File: config.mk
export PLATFORM = asap7
export DESIGN_NAME = arbitro_memoria_dados
export DESIGN_NICKNAME = d
export VERILOG_FILES = /design/src/rtl/arbitro_memoria_dados_pkg.sv /design/src/rtl/arbitro_memoria_dados_mux.sv /design/src/rtl/arbitro_memoria_dados.sv
export SDC_FILE = /design/constraint.sdc
export NUM_CORES = 1
export LEC_CHECK = 0
export BUFFER_PORTS_ARGS = -buffer_cell BUFx3_ASAP7_75t_R
export CAP_MARGIN = 20
export CORE_MARGIN = 1
export CORE_UTILIZATION = 38
export CORNER = BC
export CTS_BUF_LIST = BUFx4_ASAP7_75t_R BUFx8_ASAP7_75t_R BUFx16f_ASAP7_75t_R
export CTS_CLUSTER_DIAMETER = 25
export DETAILED_ROUTE_END_ITERATION = 7
export HOLD_SLACK_MARGIN = 5.0
export PLACE_DENSITY = 0.81
export REMOVE_ABC_BUFFERS = 1
export SLEW_MARGIN = 10
export SYNTH_ARGS = -nofsm -noshare
export SYNTH_HDL_FRONTEND = slang
export SYNTH_SLANG_ARGS = --single-unit
File: constraint.sdc
# times in ps, capacitances in fF
create_clock -name i_clock -period 180 [get_ports i_clock]
set_input_delay 18 -clock i_clock [delete_from_list [all_inputs] [get_ports i_clock]]
set_output_delay 18 -clock i_clock [all_outputs]
set_load 0.5 [all_outputs]
File: src/rtl/arbitro_memoria_dados_pkg.sv
// pacote_memoria
//   Shared definitions for the data-memory arbiter and the UART bridge:
//   FSM state encodings, default word/address widths and the width helper
//   for the UART wait counter.
package pacote_memoria;

  localparam int LARGURA_DADO_PADRAO = 32;
  localparam int LARGURA_END_PADRAO  = 7;

  typedef enum logic [1:0] {
    OCIOSO = 2'b00,
    ESPERA = 2'b01,
    RESP   = 2'b10
  } estado_t;

  // Bits needed to count from 0 up to max_espera inclusive.
  function automatic int largura_contador(input int max_espera);
    return $clog2(max_espera + 1);
  endfunction

endpackage

File: src/rtl/arbitro_memoria_dados_mux.sv
// mux_porta_memoria
//   Combinational selector for the single data-memory port.
//   i_sel_uart    : 1 = UART drives the port, 0 = CPU drives it
//   i_habilita    : 0 forces both memory strobes low (held in reset)
//   i_cpu_*       : MEM-stage strobes, address and store data
//   i_uart_*      : UART bridge write bit, address and write data
//   o_mem_*       : strobes, address and write data to data memory
import pacote_memoria::*;

module mux_porta_memoria #(
  parameter int LARGURA_DADO = LARGURA_DADO_PADRAO,
  parameter int LARGURA_END  = LARGURA_END_PADRAO
) (
  input  logic                    i_sel_uart,
  input  logic                    i_habilita,
  input  logic                    i_cpu_ler,
  input  logic                    i_cpu_escrever,
  input  logic [LARGURA_END-1:0]  i_cpu_endereco,
  input  logic [LARGURA_DADO-1:0] i_cpu_dado_escrever,
  input  logic                    i_uart_escrever,
  input  logic [LARGURA_END-1:0]  i_uart_endereco,
  input  logic [LARGURA_DADO-1:0] i_uart_dado_escrever,
  output logic                    o_mem_ler,
  output logic                    o_mem_escrever,
  output logic [LARGURA_END-1:0]  o_mem_endereco,
  output logic [LARGURA_DADO-1:0] o_mem_dado_escrever
);

  logic w_ler;
  logic w_escrever;

  always_comb begin
    if (i_sel_uart) begin
      w_ler               = ~i_uart_escrever;
      w_escrever          = i_uart_escrever;
      o_mem_endereco      = i_uart_endereco;
      o_mem_dado_escrever = i_uart_dado_escrever;
    end else begin
      // CPU strobes pass through untouched, even if both are set.
      w_ler               = i_cpu_ler;
      w_escrever          = i_cpu_escrever;
      o_mem_endereco      = i_cpu_endereco;
      o_mem_dado_escrever = i_cpu_dado_escrever;
    end
  end

  assign o_mem_ler      = w_ler & i_habilita;
  assign o_mem_escrever = w_escrever & i_habilita;

endmodule

File: src/rtl/arbitro_memoria_dados.sv
// arbitro_memoria_dados
//   Shares the single-port data memory between the MEM stage (priority)
//   and the UART bridge. A waiting UART request is served in the first
//   cycle the CPU leaves the port idle; after MAX_ESPERA busy cycles the
//   UART access is forced and the pipeline is frozen for that one cycle.
//   i_clock / i_reset_n        : clock, synchronous active-low reset
//   i_cpu_* / o_cpu_*          : MEM-stage access, load data, freeze request
//   i_uart_* / o_uart_*        : UART transaction request, ack pulse, read data
//   o_mem_* / i_mem_dado_ler   : data memory port
//
//   state  | meaning
//   OCIOSO | no UART transaction pending
//   ESPERA | UART pending, CPU holding the port; r_contador counts waits
//   RESP   | UART served last cycle; ack high, CPU owns the port
import pacote_memoria::*;

module arbitro_memoria_dados #(
  parameter int LARGURA_DADO = LARGURA_DADO_PADRAO,
  parameter int LARGURA_END  = LARGURA_END_PADRAO,
  parameter int MAX_ESPERA   = 4
) (
  input  logic                    i_clock,
  input  logic                    i_reset_n,
  input  logic                    i_cpu_ler,
  input  logic                    i_cpu_escrever,
  input  logic [LARGURA_END-1:0]  i_cpu_endereco,
  input  logic [LARGURA_DADO-1:0] i_cpu_dado_escrever,
  output logic [LARGURA_DADO-1:0] o_cpu_dado_ler,
  output logic                    o_cpu_parada,
  input  logic                    i_uart_req,
  input  logic                    i_uart_escrever,
  input  logic [LARGURA_END-1:0]  i_uart_endereco,
  input  logic [LARGURA_DADO-1:0] i_uart_dado_escrever,
  output logic                    o_uart_ack,
  output logic [LARGURA_DADO-1:0] o_uart_dado_ler,
  output logic                    o_mem_ler,
  output logic                    o_mem_escrever,
  output logic [LARGURA_END-1:0]  o_mem_endereco,
  output logic [LARGURA_DADO-1:0] o_mem_dado_escrever,
  input  logic [LARGURA_DADO-1:0] i_mem_dado_ler
);

  localparam int LARGURA_CONT = largura_contador(MAX_ESPERA);
  localparam logic [LARGURA_CONT-1:0] C_MAX = LARGURA_CONT'(MAX_ESPERA);
  localparam logic [LARGURA_CONT-1:0] C_UM  = LARGURA_CONT'(1);

  estado_t                  r_estado;
  estado_t                  w_prox_estado;
  logic [LARGURA_CONT-1:0]  r_contador;
  logic [LARGURA_CONT-1:0]  w_prox_contador;
  logic                     r_uart_ack;
  logic [LARGURA_DADO-1:0]  r_uart_dado_ler;
  logic                     w_cpu_ocupada;
  logic                     w_servir;
  logic                     w_forcado;

  assign w_cpu_ocupada = i_cpu_ler | i_cpu_escrever;

  always_ff @(posedge i_clock) begin
    if (!i_reset_n) begin
      r_estado        <= OCIOSO;
      r_contador      <= '0;
      r_uart_ack      <= 1'b0;
      r_uart_dado_ler <= '0;
    end else begin
      r_estado   <= w_prox_estado;
      r_contador <= w_prox_contador;
      r_uart_ack <= w_servir;
      if (w_servir) begin
        r_uart_dado_ler <= i_mem_dado_ler;
      end
    end
  end

  always_comb begin
    w_prox_estado   = r_estado;
    w_prox_contador = r_contador;
    w_servir        = 1'b0;
    w_forcado       = 1'b0;
    case (r_estado)
      OCIOSO: begin
        if (i_uart_req) begin
          if (!w_cpu_ocupada) begin
            w_servir      = 1'b1;
            w_prox_estado = RESP;
          end else begin
            w_prox_estado   = ESPERA;
            w_prox_contador = C_UM;
          end
        end
      end
      ESPERA: begin
        if (!w_cpu_ocupada) begin
          w_servir      = 1'b1;
          w_prox_estado = RESP;
        end else if (r_contador == C_MAX) begin
          w_servir      = 1'b1;
          w_forcado     = 1'b1;
          w_prox_estado = RESP;
        end else begin
          w_prox_contador = r_contador + C_UM;
        end
      end
      RESP: begin
        // A request still high here is looked at again from OCIOSO.
        w_prox_estado   = OCIOSO;
        w_prox_contador = '0;
      end
      default: begin
        w_prox_estado   = OCIOSO;
        w_prox_contador = '0;
      end
    endcase
  end

  // In a forced cycle the UART takes the port, so the CPU access (a store
  // in particular) never reaches memory; the frozen pipeline replays it.
  mux_porta_memoria #(
    .LARGURA_DADO (LARGURA_DADO),
    .LARGURA_END  (LARGURA_END)
  ) u_mux (
    .i_sel_uart           (w_servir),
    .i_habilita           (i_reset_n),
    .i_cpu_ler            (i_cpu_ler),
    .i_cpu_escrever       (i_cpu_escrever),
    .i_cpu_endereco       (i_cpu_endereco),
    .i_cpu_dado_escrever  (i_cpu_dado_escrever),
    .i_uart_escrever      (i_uart_escrever),
    .i_uart_endereco      (i_uart_endereco),
    .i_uart_dado_escrever (i_uart_dado_escrever),
    .o_mem_ler            (o_mem_ler),
    .o_mem_escrever       (o_mem_escrever),
    .o_mem_endereco       (o_mem_endereco),
    .o_mem_dado_escrever  (o_mem_dado_escrever)
  );

  assign o_cpu_dado_ler  = i_mem_dado_ler;
  assign o_cpu_parada    = w_forcado & i_reset_n;
  assign o_uart_ack      = r_uart_ack;
  assign o_uart_dado_ler = r_uart_dado_ler;

endmodule

==> results of run 1 <==
cell usage after synthesis, types with 3 or more instances:
master    count  area, um2
DFFHQNx1     38      11.08
BUFx6f       11      1.604
BUFx3         3     0.2624
AND2x2        3     0.2624
OA21x2       45      4.593
OR3x1        34      2.974
OA211x2      37      4.316
BUFx2        44      3.208
NOR2x1        3     0.2624
INVx1        36      1.575
AO21x1       41      3.587
flip-flops by register name (all words and copies together) (netlist names):
signal,cells
o_uart_dado_ler,32
r_estado,2
o_uart_ack,1
r_contador,3
layer usage:
layer  share of wire  vias to the layer above
M7                 0                        -
M6                 0                        0
M5             0.063                        0
M4              0.17                       87
M3              0.42                      346
M2              0.35                     1907
M1                 -                     1500
worst min-delay path: stages:
cell	delay (ps)
BUFx2	11
BUFx3	12
OA211x2	21
power by group:
| group | leakage [nW] | switching, mW | internal, mW |
|---|---|---|---|
| clock network | 0.641 | 0.106 | 0.106 |
| registers | 6.19 | 0.00644 | 0.343 |
| logic | 36.8 | 0.111 | 0.236 |
| total | 43.6 | 0.223 | 0.686 |
cells by family (layout without fill, tap and decap cells):
family	count (synthesis)	in the layout	share of synthesized area
compound gates	124	124	0.3580
simple gates	49	49	0.1316
buf+inv	97	330	0.1958
flops	38	38	0.3146
cell type report:
type                            instances  share of cell area
Tap cell                               70             0.03516
Clock buffer                            7             0.01356
Inverter                               38             0.02938
Clock inverter                          1            0.001005
Multi-Input combinational cell        173              0.2971
Sequential cell                        38              0.1909
Timing Repair Buffer                  284              0.4329
repair_timing:
| action | in CTS | in global routing |
|---|---|---|
| setup endpoints to repair | 42 | 58 |
| gates cloned | 1 | 2 |
| setup buffers | 7 | 5 |
| hold buffers | 32 | 0 |
| pin swaps | 2 | 0 |
| gates resized for setup | 9 | 7 |
| hold endpoints to repair | 32 | 0 |
how the worst min path moves through the flow:
stage / from / end / slack [ps] / cells past startpoint
finish: i_mem_dado_ler[30] / o_uart_dado_ler[30] / 7 / 3
global route: i_mem_dado_ler[8] / o_uart_dado_ler[8] / 6 / 3
CTS: i_mem_dado_ler[24] / o_uart_dado_ler[24] / 7 / 3
detailed placement: i_mem_dado_ler[26] / o_uart_dado_ler[26] / 40 / 2
global placement: i_mem_dado_ler[12] / o_uart_dado_ler[12] / 40 / 2
floorplan: i_reset_n / r_contador[1] / 18 / 1
==> qor.txt, run 1 <==
R2R Path Start: r_estado[0]
Ant diodes: 0
Fraction of registers with async set/reset: 0
Final max-slew violation count: 0
Global routing usage on M2: 0.2205
Initial DRC count: 63
Largest net degree at the start of global routing: 51
Clk slew on worst S/H paths: 18 ps
Critical Path End Type: output port
Worst Setup SP: r_estado[0]
Htree depth: 2
Placer Congestion: 0.5569
Startpoint Class: register
Syn-to-layout area delta: 64.82%
M4 WL post-DR: 205 um
Post-synthesis cell type count: 21
Clk root buf: BUFx4
Setup_tns: -1975 ps
Sequential fraction of the synthesis area: 0.3146
Most frequent cells in the layout: BUFx3 (242), OA21x2 (45), AO21x1 (41)
Nets: 656
Grt M4 use: 0.05971
Reg area: 11.08 um2
Clk Latency, worst-skew pair: 41 ps
Final Cell Area: 58.06 um2
Via density: 6.285
Routed WL: 1209 um
Data arrival time of the critical path: 213 ps
M3 usage: 0.1906
Worst VDD drop: 5465 uV
Grt peak-use layer: M2
Critical path's slowest cell: DFFHQNx1
Skew final: 2.707 ps
Std cell rows: 35
Overall power: 0.9097 mW
Die Area: 135.2 um2
Reg-to-reg endpoint: o_uart_dado_ler[27]
Mapped cell area: 35.23 um2
Reg2Reg Depth: 6
Post-DR wirelength/cell: 1.979 um
Drt first pass iters: 2
Max-slew headroom: 0.8111
Fmax: 4323 MHz
Layout fillers: 506
Hold Vio Cnt, Final: 0
Hold crit path type: in2reg
GRT Resource Usage Total: 0.1029
Crit path to: o_mem_dado_escrever[28]
Final worst setup slack: -51.33 ps
Cells after Synth: 308
Global-route wire length before repair: 1805 um
Syn Area/Cell: 0.1144 um2
Max-cap viol count: 0
Final critical-path required period: 231.3 ps
Max incr delay on CP: 46 ps
Total number of vias: 3840
Syn. warnings: 1
CTS buffer count: 5
Dpl hpwl: 914.2 um
Final core occ: 0.6428
Core region area: 90.32 um2
Routed M2 length: 418 um
Placed Cells: 559
Crit path max-delay family: compound AO/OA/AOI/OAI gates
DRC: 0
Final cell count without fillers: 611
Clk sinks: 38
Place WS: -8.102 ps
Final setup vio count: 42
Power Density: 15670 nW/um2
Required time worst endpoint: 162 ps
Status: complete, but fails checks
Clock buffer depth: 2
CTS tree: done
Commonest non-fill, non-tap cell in the layout: BUFx3
CP Class: reg2out
Lkg Pwr: 43.61 nW
GRT overflow: 0
Initial cell density of the core: 0.3900
RSZ-0062 raised after global routing: true
Io pins: 223
Vias in the first global route: 3682
Crit Path Max Fanout: 34
Ys flop type: DFFHQNx1
Reg-to-reg slack, setup: 1 ps
Worst path bufs/invs: 3
Slew @ Worst Pin: 60.44 ps
Hold WS: 6.621 ps
Failing checks: negative setup slack
DP Area: 53.36 um2
Synthesized flop and latch total: 38
Share of cells above drive strength 1: 0.7061
WL M3: 509 um
PortBufs: 222
Multi-input logic area: 17.25 um2
CP Cell Sequence: INVx3 > OA211x2 > BUFx12f > OA21x2 > AO21x1 > BUFx3
DRT antenna net count: 0
Die X-Extent: 11.63 um
Die Y: 11.63 um
WP depth: 6
Final worst path period share: 1.285
Note: power is estimated with default switching activity, not from simulation.
==> run 2: changes to the inputs <==
--- a/config.mk
+++ b/config.mk
@@ -13,8 +13,8 @@
 export CTS_BUF_LIST = BUFx4_ASAP7_75t_R BUFx8_ASAP7_75t_R BUFx16f_ASAP7_75t_R
 export CTS_CLUSTER_DIAMETER = 25
 export DETAILED_ROUTE_END_ITERATION = 7
-export HOLD_SLACK_MARGIN = 5.0
 export PLACE_DENSITY = 0.81
+export RECOVER_POWER = 25
 export REMOVE_ABC_BUFFERS = 1
 export SLEW_MARGIN = 10
 export SYNTH_ARGS = -nofsm -noshare
==> run 2 against run 1 <==
Compared with the run above:
- the run still ends with negative setup slack unresolved
- combinational power hardly changed
- first-iteration DRC count unchanged
- sequential share of layout area up 0.087 points
- routed wire length is essentially flat
- critical path depth is the same
- fmax about the same
- final area down 0.45%
- power fell by 0.37%
- largest cell class unchanged
- largest power group unchanged
==> qor.txt, run 2 (synthesis gave the netlist of run 1 again) <==
Startpoint Class: register
Lkg Pwr: 43.22 nW (-0.90%)
Max-slew headroom: 0.8104 (about the same)
Initial DRC count: 63 (unchanged)
Ant diodes: 0 (unchanged)
WL M3: 509 um (unchanged)
Io pins: 223 (unchanged)
Routed M2 length: 419 um (+0.24%)
Clock buffer depth: 2 (unchanged)
Die Y: 11.63 um (unchanged)
Total number of vias: 3845 (+0.13%)
Std cell rows: 35 (unchanged)
CP Class: reg2out
Clk sinks: 38 (unchanged)
DRC: 0 (unchanged)
Status: complete, but fails checks
Die X-Extent: 11.63 um (unchanged)
M4 WL post-DR: 204 um (-0.49%)
Fmax: 4323 MHz (about the same)
Slew @ Worst Pin: 60.67 ps (+0.2335 ps)
R2R Path Start: r_estado[0]
Final setup vio count: 42 (unchanged)
Clk slew on worst S/H paths: 18 ps (about the same)
Routed WL: 1210 um (about the same)
Final core occ: 0.6399 (-0.002905)
PortBufs: 222 (unchanged)
GRT Resource Usage Total: 0.1029 (unchanged)
Crit Path Max Fanout: 34 (unchanged)
Max-cap viol count: 0 (unchanged)
Clk root buf: BUFx4
Worst VDD drop: 5465 uV (about the same)
Core region area: 90.32 um2 (unchanged)
Dpl hpwl: 914.2 um (unchanged)
Via density: 6.293 (+0.13%)
Failing checks: negative setup slack
Final max-slew violation count: 0 (unchanged)
Vias in the first global route: 3682 (unchanged)
Initial cell density of the core: 0.3900 (unchanged)
Reg-to-reg slack, setup: 1 ps (about the same)
Share of cells above drive strength 1: 0.7061 (unchanged)
DRT antenna net count: 0 (unchanged)
Hold Path End: o_uart_dado_ler[1]
CP Cell Sequence: INVx3 > OA211x2 > BUFx12f > OA21x2 > AO21x1 > BUFx3
Worst Setup SP: r_estado[0]
Largest net degree at the start of global routing: 51 (unchanged)
Reg-to-reg endpoint: o_uart_dado_ler[27]
CTS tree: done
CTS buffer count: 5 (unchanged)
Critical path's slowest cell: DFFHQNx1
Syn-to-layout area delta: 64.07%
Htree depth: 2 (unchanged)
Post-DR wirelength/cell: 1.980 um (about the same)
Final worst path period share: 1.285 (about the same)
Drt first pass iters: 2 (unchanged)
Worst path bufs/invs: 3 (unchanged)
Hold wc startpoint: i_mem_dado_ler[1]
Data arrival time of the critical path: 213 ps (about the same)
Global-route wire length before repair: 1805 um (unchanged)
Critical Path End Type: output port
Final critical-path required period: 231.3 ps (-0.01970 ps)
Overall power: 0.9063 mW (-0.37%)
Setup_tns: -1975 ps (+0.2100 ps)
Final worst setup slack: -51.31 ps (+0.01970 ps)
Clk Latency, worst-skew pair: 41 ps (about the same)
Die Area: 135.2 um2 (unchanged)
Required time worst endpoint: 162 ps (about the same)
Hold Path Depth: 3 (unchanged)
Max FFs per register: 32 (unchanged)
GRT overflow: 0 (unchanged)
Nets: 656 (unchanged)
Hold crit path type: in2reg
Reg2Reg Depth: 6 (unchanged)
RSZ-0062 raised after global routing: true
Most frequent cells in the layout: BUFx3 (224), BUFx2 (50), OA21x2 (45)
Skew final: 2.717 ps (+0.01050 ps)
Power Density: 15680 nW/um2 (about the same)
Placer Congestion: 0.5569 (unchanged)
Max incr delay on CP: 46 ps (about the same)
Hold Vio Cnt, Final: 0 (unchanged)
Crit path max-delay family: compound AO/OA/AOI/OAI gates
Commonest non-fill, non-tap cell in the layout: BUFx3
## run 2: changes by cell type in the layout (fill, tap and decap cells not counted)
cell / before / now
BUFx2: 32 / 50
BUFx3: 242 / 224
## run 2: worst max-delay path by stage
stage          slack [ps]                       to  cells after the start
2_1_floorplan        -131                o_mem_ler                      4
3_3_place_gp           -6  o_mem_dado_escrever[14]                      5
3_5_place_dp           -8  o_mem_dado_escrever[14]                      5
4_1_cts               -47   o_mem_dado_escrever[5]                      7
5_1_grt               -57  o_mem_dado_escrever[28]                      6
6_report              -51  o_mem_dado_escrever[28]                      6
## run 2: area by class of cell
cell class	instances	area, um2
Fill cell	516	32.53
Inverter	38	1.706
Timing Repair Buffer	284	24.87
Clock inverter	1	0.05832
Multi-Input combinational cell	173	17.25
Sequential cell	38	11.08
Tap cell	70	2.041
Clock buffer	7	0.7873
## run 2: power by group
group          total (mW)  internal [mW]  switching, mW
clock               0.213          0.106          0.106
sequential          0.350          0.343        0.00644
combinational       0.344          0.233          0.110
total               0.906          0.683          0.223
## run 2: through the flow
stage          worst slack [ps]  instances  hold WS [ps]  area (um2)
3_3_place_gp             -5.599        559         40.35       53.36
4_1_cts                  -47.05        606         6.667       57.52
3_5_place_dp             -8.102        559         40.47       53.36
6_report                 -51.31        611         6.875       57.80
5_1_grt                  -56.65        611         6.219       57.80
2_1_floorplan            -131.1        249         18.23       30.03
## run 2: metal layers
layer / GRT usage / share of wire
M2: 0.2205 / 0.35
M3: 0.1906 / 0.42
M4: 0.05971 / 0.17
M5: 0.03551 / 0.063
M6: 0 / 0
M7: 0 / 0
## run 2: timing repair
item,CTS,global route
cloned,1,2
setup buffers,7,5
gates resized for setup,9,7
endpoints found under the setup margin,42,58
hold endpoints to repair,32,0
pin swaps,2,0
hold buffers,32,0
## run 2: worst register-to-register path: cells and delay by family, from the launching register on
kind | cells | stage delay [ps]
flip-flops | 1 | 46
AO/OA/AOI/OAI | 2 | 60
AND/OR/NAND/NOR | 1 | 25
buffers and inverters | 3 | 49
==> run 3: changes to the inputs <==
--- a/config.mk
+++ b/config.mk
@@ -8,12 +8,12 @@
 export BUFFER_PORTS_ARGS = -buffer_cell BUFx3_ASAP7_75t_R
 export CAP_MARGIN = 20
 export CORE_MARGIN = 1
-export CORE_UTILIZATION = 38
+export CORE_UTILIZATION = 42
 export CORNER = BC
 export CTS_BUF_LIST = BUFx4_ASAP7_75t_R BUFx8_ASAP7_75t_R BUFx16f_ASAP7_75t_R
 export CTS_CLUSTER_DIAMETER = 25
 export DETAILED_ROUTE_END_ITERATION = 7
-export PLACE_DENSITY = 0.81
+export PLACE_DENSITY = 0.85
 export RECOVER_POWER = 25
 export REMOVE_ABC_BUFFERS = 1
 export SLEW_MARGIN = 10
==> constraint.sdc (replaced) <==
# times in ps, capacitances in fF
create_clock -name i_clock -period 230 [get_ports i_clock]
set_input_delay 23 -clock i_clock [delete_from_list [all_inputs] [get_ports i_clock]]
set_output_delay 23 -clock i_clock [all_outputs]
set_load 0.5 [all_outputs]
==> run 3 against run 2 <==
Compared with the run above:
- the flow still finishes with violations (negative setup slack)
- global-route usage increased by 0.45 points
- flip-flop and latch count did not move
- routed wire length grew 0.74%
- non-clock buffer count decreased by 13
- power down 22%
- hold slack worse by 5.8 ps
- critical path type unchanged
- highest routed layer unchanged
==> qor.txt, run 3 (synthesis gave the netlist of run 1 again) <==
CP Class: reg2out
Most frequent cells in the layout: BUFx3 (216), OA21x2 (45), BUFx2 (43)
M4 WL post-DR: 213 um (+4.4%)
Die X-Extent: 11.16 um (-4.0%)
Final worst setup slack: -5.843 ps (+45.47 ps)
Commonest non-fill, non-tap cell in the layout: BUFx3
Setup_tns: -110.1 ps (+1865 ps)
Clk slew on worst S/H paths: 17 ps (about the same)
Slew @ Worst Pin: 58.88 ps (-1.785 ps)
DRT antenna net count: 0 (unchanged)
Syn-to-layout area delta: 63.70%
Fmax: 4240 MHz
R2R Path Start: r_estado[1]
Overall power: 0.7064 mW (-22%)
Dpl hpwl: 866.5 um (-5.2%)
Initial cell density of the core: 0.4332 (+0.04321)
Global-route wire length before repair: 1730 um (-4.2%)
Io pins: 223 (unchanged)
Post-DR wirelength/cell: 2.045 um (+3.3%)
Max FFs per register: 32 (unchanged)
Vias in the first global route: 3545 (-3.7%)
Worst VDD drop: 3901 uV (-29%)
Final setup vio count: 31 (-26%)
Clk root buf: BUFx4
Largest net degree at the start of global routing: 40 (-22%)
Nets: 645 (-1.7%)
Failing checks: negative setup slack
Skew final: 2.004 ps (-0.7133 ps)
Routed M2 length: 410 um (-2.1%)
Final critical-path required period: 235.8 ps
CTS tree: done
Share of cells above drive strength 1: 0.7019 (-0.004213)
Routed WL: 1219 um (+0.74%)
Htree depth: 2 (unchanged)
Clk sinks: 38 (unchanged)
DRC: 0 (unchanged)
Max-cap viol count: 0 (unchanged)
Worst Setup SP: r_estado[1]
PortBufs: 222 (unchanged)
Placer Congestion: 0.5718 (+2.7%)
Lkg Pwr: 44.10 nW (+2.0%)
Die Y: 11.16 um (-4.0%)
Initial DRC count: 104 (+65%)
Total number of vias: 3798 (-1.2%)
GRT Resource Usage Total: 0.1074 (+0.004533)
Clk Latency, worst-skew pair: 41 ps (about the same)
Hold crit path type: in2reg
Clock buffer depth: 2 (unchanged)
WL M3: 515 um (+1.2%)
Std cell rows: 33 (-5.7%)
Ant diodes: 0 (unchanged)
Critical Path End Type: output port
CTS buffer count: 5 (unchanged)
Die Area: 124.5 um2 (-7.9%)
Final worst path period share: 1.025
Data arrival time of the critical path: 213 ps (about the same)
RSZ-0062 raised after global routing: true
Crit Path Max Fanout: 4 (-88%)
Final max-slew violation count: 0 (unchanged)
Startpoint Class: register
Drt first pass iters: 3 (+1)
Via density: 6.372 (+1.3%)
Max-slew headroom: 0.8160 (+0.005577)
Required time worst endpoint: 207 ps (+45 ps)
GRT overflow: 0 (unchanged)
Power Density: 12250 nW/um2 (-22%)
Status: complete, but fails checks
Highest Signal Layer: M5
Core region area: 81.31 um2 (-10%)
Hold wc startpoint: i_mem_dado_ler[20]
Hold Vio Cnt, Final: 0 (unchanged)
## run 3: final timing paths
kind | end | slack [ps] | cells past startpoint
worst max-delay path | o_mem_ler | -6 | 6
worst min-delay path | o_uart_dado_ler[20] | 1 | 2
worst max register to register | o_uart_dado_ler[16] | 23 | 7
worst min register to register | r_contador[2] | 61 | 2
## run 3: area by class of cell
class | count | area (um2)
sequential | 38 | 11.11
timing repair buffer | 271 | 24.60
multi-input combinational | 175 | 17.48
clock inverter | 1 | 0.05832
fill | 492 | 23.65
clock buffer | 7 | 0.7873
tap | 66 | 1.925
inverter | 38 | 1.706
## run 3: worst max-delay path, cell delays in order (launching register included)
cell and delay [ps]:
DFFHQNx2 48, OA211x2 36, BUFx3 17, BUFx6f 12, OR3x1 19, OA211x2 25
BUFx3 13
## run 3: repair_timing
action,4_1_cts,5_1_grt
hold endpoints to repair,0,17
gates resized for setup,20,5
gates cloned,4,3
hold buffers,0,17
setup buffers,12,7
pin swaps,7,9
endpoints found under the setup margin,41,41
## run 3: through the flow
step                      hold WS [ps]  area, um2  cells  worst slack [ps]  utilization
after global placement           45.36      52.20    545             23.17       0.6419
after CTS                       0.1044      55.46    569            -5.582       0.6821
after detailed placement         45.50      52.20    545             19.63       0.6419
after global routing           -0.1394      57.66    596            -11.71       0.7092
final                            1.075      57.66    596            -5.843       0.7092
after floorplan                  23.23      30.03    249            -86.05            -
## run 3: where the power goes
group | total [mW] | leakage (nW) | internal, mW | switching [mW]
Clock | 0.165 | 0.641 | 0.0832 | 0.0818
Sequential | 0.274 | 6.28 | 0.269 | 0.00521
Combinational | 0.267 | 37.2 | 0.181 | 0.0860
## run 3: routing by layer
metal,vias to the layer above,global-route usage
M1,1480,-
M2,1907,0.2295
M3,325,0.1986
M4,86,0.05879
M5,0,0.04071
M6,0,0
M7,-,0
